===== config.mk =====
export PLATFORM = asap7
export DESIGN_NAME = dmem_bus_bridge
export DESIGN_NICKNAME = d
export VERILOG_FILES = /design/src/rtl/dmem_bus_bridge.sv
export SDC_FILE = /design/constraint.sdc
export NUM_CORES = 1
export LEC_CHECK = 0
export ABC_AREA = 1
export BUFFER_PORTS_ARGS = -buffer_cell BUFx4_ASAP7_75t_R
export CAP_MARGIN = 40
export CORE_ASPECT_RATIO = 0.6
export CORE_UTILIZATION = 49
export CORNER = BC
export DETAILED_ROUTE_END_ITERATION = 12
export PLACE_DENSITY = 0.89
export SLEW_MARGIN = 40
export SYNTH_ARGS = -nofsm -noshare
export SYNTH_HDL_FRONTEND = slang
export SYNTH_SLANG_ARGS = --single-unit

===== constraint.sdc =====
# times in ps, capacitances in fF
create_clock -name clk -period 205 [get_ports clk]
set_clock_uncertainty 15 [all_clocks]
set_input_delay 20.5 -clock clk [delete_from_list [all_inputs] [get_ports clk]]
set_output_delay 20.5 -clock clk [all_outputs]
set_load 1 [all_outputs]

===== src/rtl/dmem_bus_bridge.sv =====
// Bridge from the MEM-stage DataMem_* port to a req/ack memory bus.
// Out-of-range addresses and bus timeouts complete with an error tag so the pipeline never stalls.
module dmem_bus_bridge #(
  parameter int unsigned TIMEOUT    = 16,
  parameter logic [31:0] ADDR_BASE  = 32'h0000_0000,
  parameter logic [31:0] ADDR_LIMIT = 32'h0000_FFFF,
  parameter logic [31:0] ERR_DATA   = 32'hDEAD_BEEF
) (
  input  logic        clk,
  input  logic        rst,
  input  logic        DataMem_access,
  input  logic        DataMem_RW,
  input  logic [31:0] DataMem_Address,
  input  logic [3:0]  DataMem_Select,
  input  logic [31:0] WriteDataMem,
  output logic [31:0] ReadDataMem,
  output logic        DataMem_Ready,
  output logic        bus_req,
  output logic        bus_we,
  output logic [31:0] bus_addr,
  output logic [3:0]  bus_be,
  output logic [31:0] bus_wdata,
  input  logic [31:0] bus_rdata,
  input  logic        bus_ack,
  input  logic        err_clr,
  output logic        err_flag,
  output logic [31:0] err_addr
);

  typedef enum logic [1:0] {IDLE, BUS, DONE} state_e;

  localparam logic [7:0]  WAIT_LAST  = 8'(TIMEOUT - 1);
  localparam logic [31:0] ADDR_SPAN  = ADDR_LIMIT - ADDR_BASE;

  state_e      state_q;
  logic        bus_req_q;
  logic        bus_we_q;
  logic [31:0] bus_addr_q;
  logic [3:0]  bus_be_q;
  logic [31:0] bus_wdata_q;
  logic [31:0] addr_q;
  logic [7:0]  wait_q;
  logic [31:0] rdata_q;
  logic        err_flag_q;
  logic [31:0] err_addr_q;

  logic        in_range;
  logic        range_err;
  logic        timeout_hit;
  logic        err_set;
  logic [31:0] err_addr_d;
  logic        ready;

  always_comb begin
    // Offset compare covers [BASE, LIMIT] without a constant-true lower bound when BASE is 0.
    in_range    = (DataMem_Address - ADDR_BASE) <= ADDR_SPAN;
    range_err   = (state_q == IDLE) && DataMem_access && !in_range;
    timeout_hit = (state_q == BUS) && !bus_ack && (wait_q == WAIT_LAST);
    err_set     = range_err || timeout_hit;
    err_addr_d  = (state_q == IDLE) ? DataMem_Address : addr_q;
    ready       = 1'b0;
    case (state_q)
      IDLE:    ready = !DataMem_access;
      DONE:    ready = 1'b1;
      default: ready = 1'b0;
    endcase
  end

  always_ff @(posedge clk or negedge rst) begin
    if (!rst) begin
      state_q     <= IDLE;
      bus_req_q   <= 1'b0;
      bus_we_q    <= 1'b0;
      bus_addr_q  <= '0;
      bus_be_q    <= '0;
      bus_wdata_q <= '0;
      addr_q      <= '0;
      wait_q      <= '0;
      rdata_q     <= '0;
      err_flag_q  <= 1'b0;
      err_addr_q  <= '0;
    end else begin
      case (state_q)
        IDLE: begin
          if (DataMem_access) begin
            bus_we_q    <= DataMem_RW;
            bus_addr_q  <= {DataMem_Address[31:2], 2'b00};
            bus_be_q    <= DataMem_Select;
            bus_wdata_q <= WriteDataMem;
            addr_q      <= DataMem_Address;
            wait_q      <= '0;
            if (in_range) begin
              state_q   <= BUS;
              bus_req_q <= 1'b1;
            end else begin
              state_q <= DONE;
              if (!DataMem_RW) rdata_q <= ERR_DATA;
            end
          end
        end
        BUS: begin
          if (bus_ack) begin
            state_q   <= DONE;
            bus_req_q <= 1'b0;
            if (!bus_we_q) rdata_q <= bus_rdata;
          end else if (wait_q == WAIT_LAST) begin
            state_q   <= DONE;
            bus_req_q <= 1'b0;
            if (!bus_we_q) rdata_q <= ERR_DATA;
          end else begin
            wait_q <= wait_q + 8'd1;
          end
        end
        DONE:    state_q <= IDLE;
        default: state_q <= IDLE;
      endcase

      // A new error outranks a same-cycle clear, and re-arms err_addr capture.
      if (err_set) begin
        err_flag_q <= 1'b1;
        if (!err_flag_q || err_clr) err_addr_q <= err_addr_d;
      end else if (err_clr) begin
        err_flag_q <= 1'b0;
      end
    end
  end

  assign ReadDataMem   = rdata_q;
  assign DataMem_Ready = ready;
  assign bus_req       = bus_req_q;
  assign bus_we        = bus_we_q;
  assign bus_addr      = bus_addr_q;
  assign bus_be        = bus_be_q;
  assign bus_wdata     = bus_wdata_q;
  assign err_flag      = err_flag_q;
  assign err_addr      = err_addr_q;

endmodule


==> results.md, run 1 <==
- The worst setup path is captured at a flip-flop.
- The most numerous cell type found on the critical path is BUFx6f.
- 242 I/O pins were placed.
- In the final timing run, aggregate negative setup slack is -2287 ps.
- The detailed-route vias per instance is 6.80.
- The maximum count of clock buffers along a single path is 2.
- The number of core rows is 43.
- The maximum number of pins on one net before global-route repair is 41.
- The clock tree synthesis step divided the H-tree into 4 levels.
- For the pin with the worst max-slew slack, the measured transition is 140 ps.
- The starting density of the core is 50.4%.
- The standard cell with the maximum stage delay on the critical path is DFFASRHQNx1.
- The count of nets left with antenna violations once routing finished came out at 0.
- TritonCTS built the clock tree.
- The first-pass GRT wire length is 5.58 mm.
- In this run the tightest slew margin relative to its limit is 56.1%.
- For this run, the number of Yosys warnings is 1.
- 0 antenna diodes ended up in the layout.
- The number of pins with negative max-slew slack in the final report is 0.
- The clock input transition at the sequential cells of the worst setup and hold paths is 13 ps.
- The clock net in this run drives a total of 145 sinks.
- Of the cells placed in the final design, the portion with a size suffix greater than 1 is 53.0%.
- The average wire per standard cell is 2.51 um.
- Sequential cells were found to cover 47.4% of the synthesized design area.
- The area enclosed by the die boundary is 304 um^2.
- Across all setup checks in the final design, the least slack found is -25.6 ps.
- The number of buffers created by CTS is 17.
- The total count of hold-check failures in the final report is 0.
- The M3 routed wirelength is 2.25 mm.
- The data required time at the worst endpoint is 238 ps.
- The latest clock arrival within the worst-skew pair is 63 ps.
- From synthesis to final layout, the design area changed by 68.0%.
- On the worst path, the slowest cell contributes a delay of 46 ps.
- Walking the worst path, the cells encountered are BUFx3 > BUFx6f > AND3x4 > OAI21x1 > NAND2x2 > BUFx6f > NOR2x2 > BUFx2 > NAND3x1 > NAND2x1.
- The topmost layer with routed signal wires is M5.
- The critical path contains buffers and inverters numbering 4 combined.
- The flip-flop and latch count after synthesis is 145.
- The worst-case IR drop observed on VDD is 20.6 mV.
- The startpoint type of the worst setup path is a flip-flop.
- The checks that failed: negative setup slack.
- Detailed routing placed a total of 704 um of wire on M4.
- The peak clock frequency supported by timing is 4340 MHz.
- The tree is rooted in a BUFx4.
- After synthesis, the netlist uses 26 different library cells.
- Setup repair after global routing could not meet its margin everywhere.
- The leakage power of the design is 113 nW.
- The post-synthesis instance area is 116 um^2.
- The mean cell area of the mapped netlist is 0.136 um^2.
- Measured along the y axis, the die boundary spans 13.9 um.
- In this run, the number of DRC markers left after iteration 0 of detailed routing was 272.
- The area of the core region is 230 um^2.
- The routability congestion estimate is 0.577.
- For this run the aggregate overflow at the end of global routing stands at 0.
- The instance count of the mapped netlist is 854.
- The most common cell after layout, fill and taps aside is BUFx2.
- The highest net fanout along the worst path is 5.
- In the finished design, the share of the clock period the worst path needs comes to 112%.
- The endpoint arrival time on the critical path is 264 ps.
- For this block, the routed nets add up to 4.38 mm of wire.
- The type of the most critical hold path is input pin to flip-flop.
- In the layout the commonest cells are BUFx2, BUFx4, INVx1.
- The family with the most delay on the worst path is buffers and inverters.
- The number of maximum-capacitance constraint violations is 0.
- The global-route usage over all layers is 14.7%.
- The routed length on M2 is 1.19 mm.
- The detailed placer's ending HPWL is 2.11 mm.
- Setup violations remaining at the end of the flow were counted as 132.
- In this run the tool buffered the top-level ports with 239 buffer cells.
- The flow ran to the end, but the final reports show violations.
- The routed via count is 11838.
- The post-route DRC violation count is 0.
- The chip width is 21.9 um.
- The number of global-route vias before repair is 10381.
- For this design the ratio of total power to cell area is 38000 nW/um^2.
- The layout net count is 1747.
- Subtracting the final worst setup slack from the clock period gives 231 ps.
- At the placement stage, the worst setup path has a slack of -8.66 ps.
- The critical setup path kind is flip-flop to flip-flop.
- The total iterations of the first detailed-routing run is 4.
-- Yosys cell counts (all sizes together) --
| cell type | instances | area (um^2) |
|---|---|---|
| INV | 151 | 6.63 |
| DFFASRHQN | 145 | 55.0 |
| NOR2 | 105 | 9.30 |
| NAND2 | 100 | 8.86 |
| AO21 | 88 | 7.70 |
| BUF | 76 | 6.43 |
| OAI21 | 73 | 8.51 |
| NAND3 | 34 | 5.72 |
| OR2 | 25 | 2.19 |
| OA21 | 21 | 2.14 |
| AND2 | 19 | 1.78 |
| AND3 | 6 | 0.525 |
| AOI21 | 3 | 0.350 |
| XOR2 | 3 | 0.481 |
| OR4 | 2 | 0.204 |
| OAI22 | 1 | 0.146 |
| TIEHI | 1 | 0.0437 |
| TIELO | 1 | 0.0437 |
-- worst reg2reg max path, stage by stage, from the launching register on --
cell and delay, ps:
DFFASRHQNx1 46, BUFx3 20, BUFx6f 14, AND3x4 18, OAI21x1 10, NAND2x2 13, BUFx6f 16, NOR2x2 15
BUFx2 28, NAND3x1 11, NAND2x1 12
-- routing by layer --
| metal | vias to the layer above | global-route usage, % |
|---|---|---|
| M5 | 0 | 5.05 |
| M1 | 4000 | - |
| M4 | 232 | 5.54 |
| M7 | - | 0 |
| M2 | 6184 | 30.2 |
| M6 | 0 | 0 |
| M3 | 1422 | 31.4 |
-- logic make-up (layout without fill, tap and decap cells) --
| logic type | after synthesis | after routing | synth area share, % |
|---|---|---|---|
| AO/OA/AOI/OAI | 186 | 186 | 16.2 |
| flip-flops | 145 | 145 | 47.4 |
| AND/OR/NAND/NOR | 291 | 291 | 24.6 |
| other | 2 | 147 | 0.0754 |
| XOR/XNOR | 3 | 3 | 0.415 |
| buffers and inverters | 227 | 882 | 11.3 |
-- cell type report --
| cell class | count | area (um^2) |
|---|---|---|
| sequential | 145 | 55.0 |
| clock buffer | 27 | 5.09 |
| tap | 86 | 2.51 |
| inverter | 151 | 6.65 |
| timing repair buffer | 699 | 66.7 |
| fill | 713 | 35.1 |
| tie | 147 | 6.43 |
| multi-input combinational | 480 | 52.1 |
| clock inverter | 5 | 0.452 |
-- sequential cells by signal (all words and copies together) (netlist names) --
signal and flops:
err_addr 32, bus_we 1, state_q 2, bus_be 4, bus_wdata 32, bus_req 1, wait_q 8, addr_q 32
err_flag 1, ReadDataMem 32
-- through the flow --
step | std cells | area [um^2] | hold WS [ps] | utilization, % | power (mW)
after floorplan | 999 | 125 | -11.4 | - | 4.22
after global placement | 1319 | 152 | 21.5 | 66.3 | 5.25
after detailed placement | 1319 | 152 | 23.1 | 66.3 | 5.30
after global routing | 1740 | 195 | 0.288 | 84.7 | 7.56
after CTS | 1641 | 182 | -17.9 | 78.9 | 6.75
final | 1740 | 195 | 1.12 | 84.7 | 7.41
-- path summary, 6_finish.rpt --
check / start / endpoint / slack (ps) / cells past startpoint
min: bus_rdata[4] / ReadDataMem[4] / 1 / 6
max: state_q[1] / ReadDataMem[26] / -26 / 10
min reg2reg: ReadDataMem[15] / ReadDataMem[15] / 30 / 3
max in group asynchronous: rst / ReadDataMem[2] / 109 / 6
min in group asynchronous: rst / bus_wdata[26] / 10 / 6
max reg2reg: state_q[1] / ReadDataMem[26] / -26 / 10
-- power by group --
group	internal [mW]	switching (mW)	total (mW)
registers	1.71	0.399	2.10
clock network	0.695	0.463	1.16
logic	2.20	1.95	4.15
-- repair_timing --
item,CTS,global route
hold endpoints to repair,257,34
pin swaps,8,33
cloned,6,20
setup buffers,10,12
gates resized for setup,49,104
endpoints found under the setup margin,64,133
hold buffers,274,68
Note: power is estimated with default switching activity, not from simulation.
==> run 2, diff against run 1 <==
--- a/config.mk
+++ b/config.mk
@@ -12,6 +12,7 @@
 export CORE_UTILIZATION = 49
 export CORNER = BC
 export DETAILED_ROUTE_END_ITERATION = 12
+export GPL_TIMING_DRIVEN = 0
 export PLACE_DENSITY = 0.89
 export SLEW_MARGIN = 40
 export SYNTH_ARGS = -nofsm -noshare
==> run 2 against run 1 <==
Compared with the run above:
- the run still ends with negative setup slack unresolved
- worst setup slack gained 1.6 ps
- sequential cell count is the same
- first-iteration DRC count shrank 33%
- clock power shrank 9%
- sequential power shrank 3%
- die area is the same
- combinational power shrank 5%
- core utilization shrank 1.7 points
- critical endpoint is now ReadDataMem[20]
- largest cell class unchanged
==> results.md, run 2 (same netlist as run 1, synthesis figures left out) <==
- The flow ran to the end, but the final reports show violations.
- The checks that failed: negative setup slack.
- Summed over all nets, wire length on M4 after detailed routing comes to 609 um.
- The endpoint identified for the worst register-to-register timing path is ReadDataMem[20].
- The worst hold path begins at bus_rdata[20].
- For the pin with the worst max-slew slack, the measured transition is 188 ps.
- The worst register-to-register path begins at state_q[0].
- Of the cells placed in the final design, the portion with a size suffix greater than 1 is 52.0%.
- The total negative slack is -1208 ps.
- The average wire per standard cell is 2.23 um.
- Static timing analysis puts the maximum clock frequency at 4370 MHz.
- The floorplan step defined a core boundary enclosing 230 um^2.
- After detailed placement, the total cell area comes to 152 um^2.
- The number of core rows is 43.
- The final setup violation count is 71.
- The number of antenna diodes in the final layout is 0.
- The share of the clock period used by the worst path is 112%.
- The worst path in the final design needs a cycle of 229 ps, including I/O delays and setup.
- Along the worst path, the maximum fanout reaches 5.
- The endpoint arrival time on the critical path is 262 ps.
- The detailed-route vias per instance is 6.59.
- For this block, wires on M2 add up to 1.18 mm.
- No sink is reached through more buffers than the 2 on the longest clock path.
- The endpoint type of the worst setup path is a flip-flop.
- The standard cell with the maximum stage delay on the critical path is DFFASRHQNx1.
- The count of buffers inserted at the top-level ports is 239.
- Counting tap cells, the placed design contains a total of 1326 instances.
- The starting density of the core is 50.4%.
- The first-pass GRT wire length is 5.15 mm.
- In the layout the commonest cells are BUFx2, BUFx4, DFFASRHQNx1, TIEHIx1, INVx1.
- The global-route usage over all layers is 13.4%.
- The final-layout fill cell count is 826.
- The worst min-delay path endpoint is ReadDataMem[20].
- The die is 13.9 um tall.
- STA classifies the critical path startpoint as a flip-flop.
- The maximum resistive drop on vdd is 19.9 mV.
- In this run the static leakage power is 110 nW.
- The synthesis-to-layout area growth is 64.6%.
- The number of pins with negative max-slew slack in the final report is 0.
- The H-tree was split into 4 levels.
- For this run, the post-layout net count is 1763.
- The critical setup path kind is flip-flop to flip-flop.
- The delay of the slowest critical-path stage is 53 ps.
- The critical path goes through AND2x4 > NAND2x2 > AND2x4 > BUFx6f > NAND2x2 > NOR2x2 > BUFx6f > BUFx12f > NAND3x1 > NAND2x1.
- The total count of hold-check failures in the final report is 0.
- For this design, the sink count on the clock tree is 145.
- The total iterations of the first detailed-routing run is 4.
- Entering global routing, the biggest net connects 59 pins.
- At the end of routability-driven placement, the weighted congestion stood at 0.569.
- After global routing the overflow that remains totals 0.
- The type of the most critical hold path is input pin to flip-flop.
- The total I/O pin count is 242.
- Along the worst hold path, the cell count comes to 6.
- The number of buffers created by CTS is 17.
- The root cell of the clock tree is BUFx4.
- After layout, the worst setup slack is -24.0 ps.
- The final standard cell area without fillers is 191 um^2.
- The detailed-route wire length is 3.92 mm.
- For this run, design rule violations remaining after detail routing come to 0.
- Setup repair after global routing could not meet its margin everywhere.
- The headroom to the max-slew limit is 41.2%.
- The number of global-route vias before repair is 10190.
- The register-to-register setup slack is -24 ps.
- The area enclosed by the die boundary is 304 um^2.
- The detailed placer's ending HPWL is 2.18 mm.
- The routed via count is 11565.
- The chip width is 21.9 um.
- The non-filler instance count after layout is 1754.
- The clock input transition at the sequential cells of the worst setup and hold paths is 12 ps.
- At the later pin of the worst-skew pair, clock insertion delay measures 63 ps.
- Dividing total power by cell area gives a power density of 36900 nW/um^2.
- In the detailed route, the total length drawn on M3 is 1.92 mm.
- Cells fill 83.0% of the core in the end.
- The number of maximum-capacitance constraint violations is 0.
- The count of routing violations after the opening detailed-route iteration is 182.
- The library cell used most frequently in the layout, excluding fill and tap cells, is BUFx2.
- The data required time at the worst endpoint is 238 ps.
- The clock tree from TritonCTS is built.
- The number of cells on the worst reg-to-reg path is 10.
- The final antenna-violating net count is 0.
## run 2: critical path, delay by kind of cell, from the launching register on
family / cells / cell delay, ps
and+or+nand+nor: 7 / 91
DFF: 1 / 53
buffers and inverters: 3 / 45
## run 2: repair_timing
item | CTS | global route
pin swaps | 17 | 24
gates resized for setup | 50 | 43
hold endpoints to repair | 284 | 44
setup buffers | 22 | 18
endpoints found under the setup margin | 81 | 134
hold buffers | 278 | 72
cloned | 3 | 6
## run 2: power breakdown
group	switching (mW)	internal, mW
Clock	0.441	0.617
Combinational	1.87	2.09
Sequential	0.330	1.71
## run 2: area by class of cell
cell class | count | area, um^2 | area share, %
well taps | 86 | 2.51 | 1.31
clock inverters | 7 | 0.598 | 0.313
repair buffers | 639 | 56.1 | 29.4
inverters | 151 | 6.74 | 3.53
clock buffers | 23 | 4.43 | 2.32
plain buffers | 76 | 8.65 | 4.53
tie cells | 147 | 6.43 | 3.37
flip-flops and latches | 145 | 55.0 | 28.8
multi-input cells | 480 | 50.6 | 26.5
## run 2: per-stage QoR
| step | setup slack, ps | power [mW] | hold slack [ps] |
|---|---|---|---|
| after floorplan | -24.5 | 4.22 | -11.4 |
| after global placement | -42.3 | 5.39 | 23.4 |
| after detailed placement | -45.2 | 5.44 | 13.1 |
| after CTS | -17.7 | 6.71 | -18.2 |
| after global routing | -27.5 | 7.23 | 0.113 |
| final | -24.0 | 7.05 | 2.27 |
## run 2: worst max path at each step
stage	slack (ps)	cells past startpoint	from	endpoint
3_3_place_gp	-42	9	wait_q[0]	ReadDataMem[6]
2_1_floorplan	-25	9	wait_q[0]	ReadDataMem[10]
5_1_grt	-27	9	wait_q[0]	ReadDataMem[10]
4_1_cts	-18	5	state_q[0]	DataMem_Ready
6_report	-24	10	state_q[0]	ReadDataMem[20]
3_5_place_dp	-45	9	wait_q[0]	ReadDataMem[6]
## run 2: metal layers
metal | GRT usage (%) | up-vias
M7 | 0 | -
M6 | 0 | 0
M5 | 4.42 | 2
M4 | 5.39 | 248
M3 | 26.7 | 1248
M2 | 29.8 | 6041
M1 | - | 4026
